<file path="src/rtl/core_id_iqueue_if.sv">
// Fetch-to-queue push bus and queue-to-decoder issue bus for the decode-stage instruction queue.
interface core_id_iqueue_if #(
    parameter int PC_W    = 32,
    parameter int INST_W  = 32,
    parameter int RFIDX_W = 5,
    parameter int NUM_FWD = 2
);
    logic               valid_in;
    logic               ready_in;
    logic [PC_W-1:0]    i_pc;
    logic [INST_W-1:0]  i_inst;
    logic               i_branch_predict;

    logic               valid_out;
    logic               ready_out;
    logic [PC_W-1:0]    o_pc;
    logic [INST_W-1:0]  o_inst;
    logic               o_branch_predict;
    logic [RFIDX_W-1:0] o_rs1_idx;
    logic [RFIDX_W-1:0] o_rs2_idx;
    logic               o_rs1_ren;
    logic               o_rs2_ren;
    logic [NUM_FWD-1:0] o_rs1_fwd;
    logic [NUM_FWD-1:0] o_rs2_fwd;

    modport master (
        output valid_in, i_pc, i_inst, i_branch_predict, ready_out,
        input  ready_in, valid_out, o_pc, o_inst, o_branch_predict,
        input  o_rs1_idx, o_rs2_idx, o_rs1_ren, o_rs2_ren, o_rs1_fwd, o_rs2_fwd
    );

    modport slave (
        input  valid_in, i_pc, i_inst, i_branch_predict, ready_out,
        output ready_in, valid_out, o_pc, o_inst, o_branch_predict,
        output o_rs1_idx, o_rs2_idx, o_rs1_ren, o_rs2_ren, o_rs1_fwd, o_rs2_fwd
    );
endinterface

</file>
<file path="src/rtl/core_id_iqueue.sv">
// Decode-stage instruction queue: DEPTH-entry FIFO whose head feeds the decoder, with RAW
// hazard detection and per-operand forwarding selection against NUM_FWD producer stages.
module core_id_iqueue #(
    parameter int                 DEPTH    = 4,
    parameter int                 PC_W     = 32,
    parameter int                 INST_W   = 32,
    parameter int                 RFIDX_W  = 5,
    parameter int                 NUM_FWD  = 2,
    parameter logic [NUM_FWD-1:0] FWD_MASK = 2'b10
) (
    input  logic                         clk,
    input  logic                         rst,
    core_id_iqueue_if.slave              io_q,
    input  logic [NUM_FWD*RFIDX_W-1:0]   fwd_rd_idx,
    input  logic [NUM_FWD-1:0]           fwd_rd_wen,
    input  logic [NUM_FWD-1:0]           fwd_valid,
    input  logic                         i_pipe_flush_req,
    output logic [$clog2(DEPTH):0]       o_count,
    output logic                         o_hazard_stall
);
    localparam int AW = $clog2(DEPTH);
    localparam int PW = AW + 1;

    localparam logic [6:0] OPC_LUI    = 7'b0110111;
    localparam logic [6:0] OPC_AUIPC  = 7'b0010111;
    localparam logic [6:0] OPC_JAL    = 7'b1101111;
    localparam logic [6:0] OPC_BRANCH = 7'b1100011;
    localparam logic [6:0] OPC_STORE  = 7'b0100011;
    localparam logic [6:0] OPC_OP     = 7'b0110011;

    logic [PW-1:0]      r_wr_ptr;
    logic [PW-1:0]      r_rd_ptr;
    logic [PC_W-1:0]    r_mem_pc   [DEPTH];
    logic [INST_W-1:0]  r_mem_inst [DEPTH];
    logic               r_mem_bp   [DEPTH];

    logic               w_full;
    logic               w_empty;
    logic               w_push;
    logic               w_pop;
    logic [INST_W-1:0]  w_head_inst;
    logic [6:0]         w_opcode;
    logic [RFIDX_W-1:0] w_rs1_idx;
    logic [RFIDX_W-1:0] w_rs2_idx;
    logic               w_rs1_ren;
    logic               w_rs2_ren;
    logic [NUM_FWD-1:0] w_rs1_fwd;
    logic [NUM_FWD-1:0] w_rs2_fwd;
    logic               w_rs1_stall;
    logic               w_rs2_stall;
    logic               w_rs1_hit;
    logic               w_rs2_hit;

    assign w_empty = (r_wr_ptr == r_rd_ptr);
    assign w_full  = (r_wr_ptr[AW] != r_rd_ptr[AW]) && (r_wr_ptr[AW-1:0] == r_rd_ptr[AW-1:0]);
    assign o_count = r_wr_ptr - r_rd_ptr;

    assign io_q.ready_in = ~w_full;
    assign w_push        = io_q.valid_in & ~w_full & ~i_pipe_flush_req;
    assign w_pop         = io_q.valid_out & io_q.ready_out;

    // The head slot is never overwritten while occupied, so head outputs hold steady under backpressure.
    assign w_head_inst           = r_mem_inst[r_rd_ptr[AW-1:0]];
    assign io_q.o_pc             = r_mem_pc[r_rd_ptr[AW-1:0]];
    assign io_q.o_inst           = w_head_inst;
    assign io_q.o_branch_predict = r_mem_bp[r_rd_ptr[AW-1:0]];

    assign w_opcode  = w_head_inst[6:0];
    assign w_rs1_idx = w_head_inst[19:15];
    assign w_rs2_idx = w_head_inst[24:20];
    assign w_rs1_ren = (w_opcode != OPC_LUI) && (w_opcode != OPC_AUIPC) && (w_opcode != OPC_JAL);
    assign w_rs2_ren = (w_opcode == OPC_BRANCH) || (w_opcode == OPC_STORE) || (w_opcode == OPC_OP);

    // Only the youngest matching producer matters; it either bypasses or stalls the operand.
    always_comb begin
        w_rs1_fwd   = '0;
        w_rs2_fwd   = '0;
        w_rs1_stall = 1'b0;
        w_rs2_stall = 1'b0;
        w_rs1_hit   = 1'b0;
        w_rs2_hit   = 1'b0;
        for (int i = 0; i < NUM_FWD; i++) begin
            if (!w_rs1_hit && w_rs1_ren && fwd_valid[i] && fwd_rd_wen[i] &&
                (fwd_rd_idx[i*RFIDX_W +: RFIDX_W] == w_rs1_idx) && (w_rs1_idx != '0)) begin
                w_rs1_hit = 1'b1;
                if (FWD_MASK[i]) w_rs1_fwd[i] = 1'b1;
                else             w_rs1_stall  = 1'b1;
            end
            if (!w_rs2_hit && w_rs2_ren && fwd_valid[i] && fwd_rd_wen[i] &&
                (fwd_rd_idx[i*RFIDX_W +: RFIDX_W] == w_rs2_idx) && (w_rs2_idx != '0)) begin
                w_rs2_hit = 1'b1;
                if (FWD_MASK[i]) w_rs2_fwd[i] = 1'b1;
                else             w_rs2_stall  = 1'b1;
            end
        end
    end

    assign io_q.o_rs1_idx = w_rs1_idx;
    assign io_q.o_rs2_idx = w_rs2_idx;
    assign io_q.o_rs1_ren = w_rs1_ren;
    assign io_q.o_rs2_ren = w_rs2_ren;
    assign io_q.o_rs1_fwd = w_rs1_fwd;
    assign io_q.o_rs2_fwd = w_rs2_fwd;

    assign o_hazard_stall = ~w_empty & (w_rs1_stall | w_rs2_stall);
    assign io_q.valid_out = ~w_empty & ~o_hazard_stall & ~i_pipe_flush_req;

    always_ff @(posedge clk) begin
        if (rst) begin
            r_wr_ptr <= '0;
            r_rd_ptr <= '0;
        end else if (i_pipe_flush_req) begin
            r_rd_ptr <= r_wr_ptr;
        end else begin
            if (w_push) r_wr_ptr <= r_wr_ptr + PW'(1);
            if (w_pop)  r_rd_ptr <= r_rd_ptr + PW'(1);
        end
    end

    always_ff @(posedge clk) begin
        if (w_push) begin
            r_mem_pc[r_wr_ptr[AW-1:0]]   <= io_q.i_pc;
            r_mem_inst[r_wr_ptr[AW-1:0]] <= io_q.i_inst;
            r_mem_bp[r_wr_ptr[AW-1:0]]   <= io_q.i_branch_predict;
        end
    end
endmodule

</file>
<file path="src/flat_wrapper.sv">
// flat-port wrapper written by rule: the top's interface ports become plain ports
module core_id_iqueue_flat 
#(
    parameter int                 DEPTH    = 4,
    parameter int                 PC_W     = 32,
    parameter int                 INST_W   = 32,
    parameter int                 RFIDX_W  = 5,
    parameter int                 NUM_FWD  = 2,
    parameter logic [NUM_FWD-1:0] FWD_MASK = 2'b10
)
  (clk, rst, fwd_rd_idx, fwd_rd_wen, fwd_valid, i_pipe_flush_req, o_count, o_hazard_stall, io_q_valid_in, io_q_i_pc, io_q_i_inst, io_q_i_branch_predict, io_q_ready_out, io_q_ready_in, io_q_valid_out, io_q_o_pc, io_q_o_inst, io_q_o_branch_predict, io_q_o_rs1_idx, io_q_o_rs2_idx, io_q_o_rs1_ren, io_q_o_rs2_ren, io_q_o_rs1_fwd, io_q_o_rs2_fwd);
  core_id_iqueue_if #(.PC_W(PC_W), .INST_W(INST_W), .RFIDX_W(RFIDX_W), .NUM_FWD(NUM_FWD)) io_q_i ();
  input  logic clk;
  input  logic rst;
  input  logic [NUM_FWD*RFIDX_W-1:0] fwd_rd_idx;
  input  logic [NUM_FWD-1:0] fwd_rd_wen;
  input  logic [NUM_FWD-1:0] fwd_valid;
  input  logic i_pipe_flush_req;
  output logic [$clog2(DEPTH):0] o_count;
  output logic o_hazard_stall;
  input wire logic [$bits(io_q_i.valid_in)-1:0] io_q_valid_in;
  input wire logic [$bits(io_q_i.i_pc)-1:0] io_q_i_pc;
  input wire logic [$bits(io_q_i.i_inst)-1:0] io_q_i_inst;
  input wire logic [$bits(io_q_i.i_branch_predict)-1:0] io_q_i_branch_predict;
  input wire logic [$bits(io_q_i.ready_out)-1:0] io_q_ready_out;
  output wire logic [$bits(io_q_i.ready_in)-1:0] io_q_ready_in;
  output wire logic [$bits(io_q_i.valid_out)-1:0] io_q_valid_out;
  output wire logic [$bits(io_q_i.o_pc)-1:0] io_q_o_pc;
  output wire logic [$bits(io_q_i.o_inst)-1:0] io_q_o_inst;
  output wire logic [$bits(io_q_i.o_branch_predict)-1:0] io_q_o_branch_predict;
  output wire logic [$bits(io_q_i.o_rs1_idx)-1:0] io_q_o_rs1_idx;
  output wire logic [$bits(io_q_i.o_rs2_idx)-1:0] io_q_o_rs2_idx;
  output wire logic [$bits(io_q_i.o_rs1_ren)-1:0] io_q_o_rs1_ren;
  output wire logic [$bits(io_q_i.o_rs2_ren)-1:0] io_q_o_rs2_ren;
  output wire logic [$bits(io_q_i.o_rs1_fwd)-1:0] io_q_o_rs1_fwd;
  output wire logic [$bits(io_q_i.o_rs2_fwd)-1:0] io_q_o_rs2_fwd;
  assign io_q_i.valid_in = io_q_valid_in;
  assign io_q_i.i_pc = io_q_i_pc;
  assign io_q_i.i_inst = io_q_i_inst;
  assign io_q_i.i_branch_predict = io_q_i_branch_predict;
  assign io_q_i.ready_out = io_q_ready_out;
  assign io_q_ready_in = io_q_i.ready_in;
  assign io_q_valid_out = io_q_i.valid_out;
  assign io_q_o_pc = io_q_i.o_pc;
  assign io_q_o_inst = io_q_i.o_inst;
  assign io_q_o_branch_predict = io_q_i.o_branch_predict;
  assign io_q_o_rs1_idx = io_q_i.o_rs1_idx;
  assign io_q_o_rs2_idx = io_q_i.o_rs2_idx;
  assign io_q_o_rs1_ren = io_q_i.o_rs1_ren;
  assign io_q_o_rs2_ren = io_q_i.o_rs2_ren;
  assign io_q_o_rs1_fwd = io_q_i.o_rs1_fwd;
  assign io_q_o_rs2_fwd = io_q_i.o_rs2_fwd;
  core_id_iqueue #(.DEPTH(DEPTH), .PC_W(PC_W), .INST_W(INST_W), .RFIDX_W(RFIDX_W), .NUM_FWD(NUM_FWD), .FWD_MASK(FWD_MASK)) u_core (.clk(clk), .rst(rst), .io_q(io_q_i), .fwd_rd_idx(fwd_rd_idx), .fwd_rd_wen(fwd_rd_wen), .fwd_valid(fwd_valid), .i_pipe_flush_req(i_pipe_flush_req), .o_count(o_count), .o_hazard_stall(o_hazard_stall));
endmodule
</file>
<file path="config.mk">
export PLATFORM = asap7
export DESIGN_NAME = core_id_iqueue_flat
export DESIGN_NICKNAME = d
export VERILOG_FILES = /design/src/rtl/core_id_iqueue_if.sv /design/src/rtl/core_id_iqueue.sv /design/src/flat_wrapper.sv
export SDC_FILE = /design/constraint.sdc
export NUM_CORES = 1
export LEC_CHECK = 0
export ABC_AREA = 1
export BUFFER_PORTS_ARGS = -buffer_cell BUFx2_ASAP7_75t_R
export CAP_MARGIN = 40
export CORE_MARGIN = 1.5
export CORE_UTILIZATION = 45
export CORNER = WC
export DETAILED_ROUTE_END_ITERATION = 12
export PLACE_DENSITY_LB_ADDON = 0.08
export SLEW_MARGIN = 20
export SYNTH_ARGS = -nofsm -noshare
export SYNTH_HDL_FRONTEND = slang
export SYNTH_SLANG_ARGS = --single-unit
</file>
<file path="constraint.sdc">
# times in ps, capacitances in fF
create_clock -name clk -period 960 [get_ports clk]
set_clock_uncertainty 20 [all_clocks]
set_input_delay 192 -clock clk [delete_from_list [all_inputs] [get_ports clk]]
set_output_delay 192 -clock clk [all_outputs]
set_load 1 [all_outputs]
</file>
==> impl_metrics.yaml, run 1 <==
clock_tree:
  cts-buffers-inserted: 36
  clock-sinks: 268
  cts_buffer_depth: 3
  clkTransAtPathRegs_ps: 21
  cts_htree_levels: 2
  clkLatencyLatePin_ps: 141
  cts_root_buffer: "BUFx4"
  cts_hold_buf: 0
  cts_tree: "built"
sta:
  rsz0062_at_grt: "no"
  post-route-min-period_ps: 932
  finalMaxSlewViolations: 0
  max_slew_margin: 0.178
  tns_ps: 0
  final_hold_viol_count: 0
  post-route-period-util: 0.971
  max_freq_ghz: 1.07
  worst_pin_slew_ps: 263
  setup_viol: 0
grt:
  grt_use_total: 0.0859
  grt_pass1_vias: 12289
  grt_pass1_wl_um: 6340
  grt_use_m2: 0.205
  busiest_layer: "M2"
  grt_use_m3: 0.162
  grt_start_max_net_pins: 97
  m4_usage: 0.0265
  grt_overflow: 0
floorplanning:
  die_area_um2: 565
  placementRows: 76
  core-area_um2: 426
  io_pins: 171
  start_util: 0.456
  fp.dieH_um: 23.8
  die_w_um: 23.8
synthesis:
  synthCells: 1535
  yosys.cell_count.top_type: "AO21x1"
  seq_area_frac_synth: 0.403
  synthAdderAreaFrac: 0.00105
  synth_comb_area_leader: "compound AO/OA/AOI/OAI gates"
  synth_top_cells_by_count: "AO21x1, NOR2x1, DFFHQNx1, NAND2x1, BUFx2"
  syn_area_um2: 194
  synth-xor-area-share: 0.00827
  synth-compound-area-share: 0.278
  synthDistinctLibCells: 38
  yosys.area_share.simple: 0.238
  synth_top_cell_by_area: "DFFHQNx1"
  synth.top_cells.by_area: "DFFHQNx1, AO21x1, NOR2x1"
  synth_top_area_frac: 0.403
  avgSynthCellArea_um2: 0.126
  async_reset_ff_frac: 0
  synth_ff_type: "DFFHQNx1"
  ys_seq_elements: 268
  yosys_warnings: 1
run_status:
  status: "complete, no violations"
setup_path:
  worst_setup_path_end_kind: "output port"
  crit_arrival_ps: 720
  crit_type: "register to output port"
  worstPathMaxFanout: 71
  cp-start-kind: "register"
  cp.required_ps: 748
place:
  gp_congestion: 0.544
  port_buffers: 168
  dp_hpwl_um: 2610
finish:
  area_growth_pct: 9.12
  drive_above_1_share: 0.187
  num-fill-cells: 2295
  antenna_cells: 0
  nNetsFinal: 1728
route:
  dr.first_iter.drc_count: 263
  vias: 12953
  drtAntennaViolNets: 0
  dr.pass1.iters: 3
  routed_wl_um: 4040
  wl_per_cell_um: 2.22
  drcViolationCount: 0
  via_per_inst: 7.11
power_and_ir_drop:
  total_power_mw: 0.889
  power_leakage_nw: 2380
  vdd_drop_max_uv: 2150
  pwr_density_cell_nw_per_um2: 4200
flow_run:
  maxCapViolations: 0
min_path:
  hold_path.class: "primary input to register"
==> per-stage QoR <==
stage / std cells / area [µm²] / hold slack, ps / utilization / setup slack, ps
after CTS: 1819 / 211 / 46.9 / 0.495 / 0.374
final: 1821 / 212 / 57.8 / 0.497 / 28.3
after floorplan: 1536 / 194 / 80.4 / - / 286
after detailed placement: 1755 / 202 / 84.6 / 0.474 / 150
after global routing: 1821 / 212 / 41.3 / 0.497 / 1.45
after global placement: 1753 / 202 / 84.7 / 0.474 / 152
==> kinds of logic after synthesis <==
family | count (synthesis)
xor gates and xnor gates | 10
and+or+nand+nor | 499
buffers and inverters | 183
other | 1
DFF | 268
adders and majority gates | 1
AOI/OAI and AO/OA | 573
==> timing repair <==
| action | 4_1_cts | 5_1_grt |
|---|---|---|
| endpoints found under the setup margin | 3 | 3 |
| endpoints found under the hold margin | 0 | 0 |
| gates resized for setup | 2 | 3 |
| setup buffers | 0 | 0 |
==> layout by cell type, fill, tap and decap left out, types with 8 or more instances in the layout <==
master | synthesis | layout
AO21x1 | 457 | 457
AOI21x1 | 31 | 31
BUFx2 | 80 | 187
BUFx4f | 16 | 8
BUFx8 | 0 | 32
DFFHQNx1 | 268 | 266
INVx1 | 59 | 59
NAND2x1 | 94 | 94
NOR2x1 | 343 | 343
NOR2x2 | 15 | 15
OAI21x1 | 66 | 66
OAI22x1 | 10 | 10
OR2x2 | 14 | 14
==> layer usage <==
layer | wire length [µm] | share of wire
M7 | 0 | 0
M6 | 0 | 0
M5 | 185 | 0.046
M4 | 304 | 0.075
M3 | 1790 | 0.44
M2 | 1760 | 0.44
==> layout make-up <==
cell class	count	area (µm²)	area share
sequential	268	78.2	0.369
clock inverter	3	0.262	0.00124
multi-input combinational	1083	102	0.481
tie	2	0.0875	0.000413
inverter	63	3.02	0.0143
timing repair buffer	189	15.3	0.0722
tap	152	4.43	0.0209
clock buffer	61	8.66	0.0409
==> worst max-delay path, cell delays in order (launching register included) <==
cell and delay (ps):
DFFHQNx3 126, BUFx12f 61, NAND2x1 56, AOI21x1 34, NOR2x1 48, XNOR2x2 64
AO21x1 32, OR5x1 75, NOR3x1 20, BUFx2 32
==> worst paths after layout <==
path	from	end	slack [ps]	cells after the start
worst max-delay path	register	io_q_o_rs2_fwd[1]	28	9
worst max register to register	register	u_core.r_rd_ptr[0]	309	13
worst min register to register	u_core.r_mem_pc[3][5]	u_core.r_mem_pc[3][5]	86	2
worst min-delay path	rst	u_core.r_rd_ptr[2]	58	2
==> power by group <==
group / switching [mW] / internal, mW / leakage [nW]
Sequential: 0.0451 / 0.365 / 851
Clock: 0.0940 / 0.130 / 160
Combinational: 0.117 / 0.135 / 1370
Total: 0.256 / 0.631 / 2380
==> flip-flops by register name (all words and copies together), names as in the netlist, named ones only <==
register / cells
u_core.r_rd_ptr: 3
u_core.r_mem_pc: 128
u_core.r_mem_bp: 4
u_core.r_wr_ptr: 3
u_core.r_mem_inst: 128
Power figures use the tool's default switching activity.
==> inputs of run 2 (changes only) <==
- MAX_ROUTING_LAYER: unset -> M5
==> run 2 against run 1 <==
Against the previous run:
- maximum frequency rose by 0.94%
- highest routed layer unchanged
- count of clock-buffer cells in the layout rose by 3
- first-iteration DRC count fell by 11%
- largest power group unchanged
- non-clock buffer count rose by 2
- register-to-register slack got worse by 20 ps
- sequential power barely moved
- die area did not move
- via count fell by 2.0%
- power rose by 0.63%
- clock power rose by 3%
- final cell count rose by 0.16%
- global-route usage rose by 2.6 points
- critical path type unchanged
==> impl_metrics.yaml, run 2 (synthesis results as in run 1) <==
run_status:
  status: "complete, no violations"
route:
  via_per_inst: 6.96
  routed_wl_um: 4090
  dr.pass1.iters: 4
  drtAntennaViolNets: 0
  wl_per_cell_um: 2.24
  vias: 12691
  dr.first_iter.drc_count: 233
  drcViolationCount: 0
sta:
  max_freq_ghz: 1.08
  setup_ws_ps: 36.9
  setup_viol: 0
  post-route-min-period_ps: 923
  tns_ps: 0
  fin_hold_ws_ps: 53.5
  max_slew_margin: 0.291
  rsz0062_at_grt: "no"
  finalMaxSlewViolations: 0
  post-route-period-util: 0.962
  final_hold_viol_count: 0
  worst_pin_slew_ps: 227
finish:
  antenna_cells: 0
  nNetsFinal: 1730
  num-fill-cells: 2270
  fin_area_um2: 212
  instances_no_fill: 1824
  area_growth_pct: 9.12
  layout.cells.most_common_list: "AO21x1, NOR2x1, DFFHQNx1"
  final_common_cell: "AO21x1"
  utilization: 0.497
  drive_above_1_share: 0.188
power_and_ir_drop:
  total_power_mw: 0.895
  vdd_drop_max_uv: 1430
  pwr_density_cell_nw_per_um2: 4230
  power_leakage_nw: 2360
setup_path:
  cpMaxStageDelayCell: "DFFHQNx3"
  crit_arrival_ps: 711
  cp.required_ps: 748
  critical_path.top_delay_family: "simple AND/OR/NAND/NOR gates"
  cp-start-kind: "register"
  worst_setup_path_end_kind: "output port"
  worst_path_most_repeated_cell: "NOR2x2"
  crit_type: "register to output port"
  slowest_delay_ps: 161
  worstPathMaxFanout: 63
  crit_buf_inv: 2
  path_cells: "CKINVDCx10, NOR2x1, NOR2x1, NOR2x2, NAND2x1, NAND2x1, NOR2x2, OAI21x1, NOR2x2, NOR3x2, BUFx2"
grt:
  grt_start_max_net_pins: 75
  grt_pass1_wl_um: 6320
  grt_pass1_vias: 11970
  grt_overflow: 0
  grt_use_total: 0.112
floorplanning:
  die_w_um: 23.8
  die_area_um2: 565
  placementRows: 76
  core-area_um2: 426
  start_util: 0.456
  io_pins: 171
  fp.dieH_um: 23.8
place:
  placed_cell_area_um2: 202
  dp_hpwl_um: 2680
  place_ws_ps: 133
  port_buffers: 168
  gp_congestion: 0.603
  dp.cells: 1758
min_path:
  hold_path.class: "primary input to register"
clock_tree:
  cts_hold_buf: 0
  cts_buffer_depth: 3
  cts-buffers-inserted: 36
  clock-sinks: 268
  cts_htree_levels: 2
  cts_root_buffer: "BUFx4"
  cts_tree: "built"
  clkTransAtPathRegs_ps: 22
  clkLatencyLatePin_ps: 142
flow_run:
  maxCapViolations: 0
[run 2: cell types whose count changed in the layout (fill, tap and decap cells not counted), moves of 2 or more]
cell / change
BUFx2: +3
BUFx4f: +3
BUFx5: -3
BUFx6f: +2
INVx6: -2
[run 2: worst paths after layout]
path / from / end / slack (ps) / cells past startpoint
min: rst / u_core.r_rd_ptr[2] / 53 / 2
max reg2reg: register / u_core.r_rd_ptr[0] / 289 / 13
min reg2reg: u_core.r_mem_inst[3][11] / u_core.r_mem_inst[3][11] / 85 / 2
max: register / io_q_valid_out / 37 / 11
[run 2: repair_timing]
action,CTS,global route
endpoints found under the setup margin,4,4
setup buffers,0,1
resized for setup,5,1
[run 2: report_power, final]
group	internal, mW	total [mW]	switching, mW
Sequential	0.366	0.413	0.0461
Clock	0.137	0.230	0.0931
Combinational	0.134	0.252	0.116
[run 2: final cells by class]
class	instances	area, µm²	share of cell area
multi-input combinational	1083	102	0.481
sequential	268	78.2	0.369
timing repair buffer	191	14.7	0.0694
clock buffer	64	9.20	0.0435
tap	152	4.43	0.0209
inverter	63	3.25	0.0154
tie	2	0.0875	0.000413
clock inverter	1	0.0729	0.000344
[run 2: metal layers]
layer,track usage,wire length (µm),vias to the layer above
M1,-,-,5279
M2,0.206,1780,6751
M3,0.160,1800,496
M4,0.0252,286,165
M5,0.0331,225,0
M6,-,0,0
M7,-,0,-
==> inputs of run 3 (changes only) <==
==> constraint.sdc (replaced) <==
# times in ps, capacitances in fF
create_clock -name clk -period 960 [get_ports clk]
set_clock_uncertainty 20 [all_clocks]
set_input_delay 96 -clock clk [delete_from_list [all_inputs] [get_ports clk]]
set_output_delay 96 -clock clk [all_outputs]
set_load 1 [all_outputs]
==> run 3 against run 2 <==
Against the previous run:
- sequential power hardly changed
- clock power down 5%
- worst hold slack got worse by 36 ps
- final cell count increased by 7.3%
- sequential share of layout area down 1.6 points
- via count is 4.5% higher
- combinational power is 4% higher
- first-iteration DRC count up 13%
- global-route usage is 0.12 points higher
- non-clock buffer count grew 139
- critical path type unchanged
- largest power group unchanged
==> impl_metrics.yaml, run 3 (synthesis results as in run 1) <==
sta:
  final_hold_viol_count: 0
  post-route-min-period_ps: 889
  tns_ps: 0
  max_slew_margin: 0.259
  post-route-period-util: 0.926
  setup_viol: 0
  worst_pin_slew_ps: 237
  max_freq_ghz: 1.12
  rsz0062_at_grt: "no"
  finalMaxSlewViolations: 0
place:
  gp_congestion: 0.598
  dp_hpwl_um: 2610
  port_buffers: 168
finish:
  utilization: 0.521
  nNetsFinal: 1868
  drive_above_1_share: 0.249
  final_common_cell: "AO21x1"
  layout.cells.most_common_list: "AO21x1, NOR2x1, BUFx2"
  antenna_cells: 0
  area_growth_pct: 14.2
setup_path:
  cp.required_ps: 844
  crit_type: "register to output port"
  worst_path_most_repeated_cell: "NOR2x2"
  cp-start-kind: "register"
  crit_buf_inv: 3
  reg2reg_depth: 14
  r2r_slack_ps: 213
  r2r-end: "u_core.r_rd_ptr[1]"
  critical_path.top_delay_family: "flip-flops"
  path_cells: "BUFx5, NAND2x2, INVx1, NOR2x2, NOR2x2, AO21x1, OAI21x1, NOR2x2, NOR3x2, BUFx2"
  worst_setup_path_end_kind: "output port"
  slowest_delay_ps: 175
  cpMaxStageDelayCell: "DFFHQNx3"
  worstPathMaxFanout: 63
  crit_arrival_ps: 773
route:
  drcViolationCount: 0
  via_per_inst: 6.77
  wl_m2_um: 1800
  vias: 13257
  drtAntennaViolNets: 0
  wl_m4_um: 290
  wl_m3_um: 1860
  dr.pass1.iters: 4
  routed_wl_um: 4120
  wl_per_cell_um: 2.10
  dr.first_iter.drc_count: 264
power_and_ir_drop:
  clockPowerShare: 0.245
  p_int_mw: 0.632
  vdd_drop_max_uv: 1750
  combPwrFrac: 0.292
  pwr_density_cell_nw_per_um2: 4030
  p_sw_frac: 0.288
  pwr-share-seq: 0.462
  net-switching-power_mw: 0.257
  power_leakage_nw: 2510
min_path:
  min_from: "io_q_valid_in"
  hold_path.class: "primary input to register"
  min_to: "u_core.r_wr_ptr[0]"
  holdPathStages: 4
grt:
  grt_pass1_vias: 12688
  grt_start_max_net_pins: 75
  grt_pass1_wl_um: 6480
  grt_use_total: 0.114
  grt_overflow: 0
floorplanning:
  core-area_um2: 426
  placementRows: 76
  die_w_um: 23.8
  io_pins: 171
  start_util: 0.456
  fp.dieH_um: 23.8
  die_area_um2: 565
clock_tree:
  cts_tree: "built"
  clkLatencyLatePin_ps: 142
  cts_htree_levels: 2
  cts_buffer_depth: 3
  cts_root_buffer: "BUFx4"
  clock-sinks: 268
  clkTransAtPathRegs_ps: 22
  cts-buffers-inserted: 35
flow_run:
  maxCapViolations: 0
run_status:
  status: "complete, no violations"
[run 3: per-layer routing]
metal / up-vias / part of all wire / track usage
M3: 515 / 0.45 / 0.166
M7: - / 0 / -
M6: 0 / 0 / -
M4: 153 / 0.070 / 0.0269
M2: 7038 / 0.44 / 0.210
M5: 0 / 0.041 / 0.0239
M1: 5551 / - / -
[run 3: power by group through the flow]
stage / clock network (mW) / logic [mW] / registers [mW]
floorplan: 0 / 0.214 / 0.415
finish: 0.219 / 0.261 / 0.412
global placement: 0 / 0.252 / 0.421
detailed placement: 0 / 0.253 / 0.420
CTS: 0.223 / 0.262 / 0.413
global route: 0.232 / 0.277 / 0.417
[run 3: worst max path at each step]
stage | end | slack [ps] | cells past startpoint
CTS | io_q_valid_out | 67 | 10
detailed placement | io_q_valid_out | 225 | 11
floorplan | io_q_o_rs2_fwd[1] | 382 | 9
finish | io_q_valid_out | 71 | 10
global route | io_q_valid_out | 29 | 11
global placement | io_q_valid_out | 228 | 10
[run 3: timing repair]
| action | 4_1_cts | 5_1_grt |
|---|---|---|
| resized for setup | 0 | 0 |
| endpoints found under the hold margin | 268 | 9 |
| setup buffers | 0 | 0 |
| hold buffers | 138 | 3 |
[run 3: final cells by class]
cell class	instances	area [µm²]
timing repair buffer	330	25.5
clock buffer	59	8.46
fill	2277	204
tap	152	4.43
clock inverter	1	0.0729
multi-input combinational	1083	102
sequential	268	78.2
inverter	63	3.02
tie	2	0.0875
[run 3: tightest hold or removal path, stage by stage]
cell and delay, ps:
BUFx2 20, AND3x4 44, AOI21x1 15, OA21x2 24
[run 3: through the flow]
step / hold slack, ps / area (µm²) / cells / worst slack (ps) / power (mW)
final: 17.1 / 221 / 1958 / 71.1 / 0.892
after global routing: 2.53 / 221 / 1958 / 29.0 / 0.925
after CTS: 0.238 / 220 / 1951 / 66.8 / 0.897
after detailed placement: 84.8 / 201 / 1753 / 225 / 0.673
after global placement: 84.7 / 201 / 1753 / 228 / 0.673
after floorplan: 67.3 / 194 / 1536 / 382 / 0.629
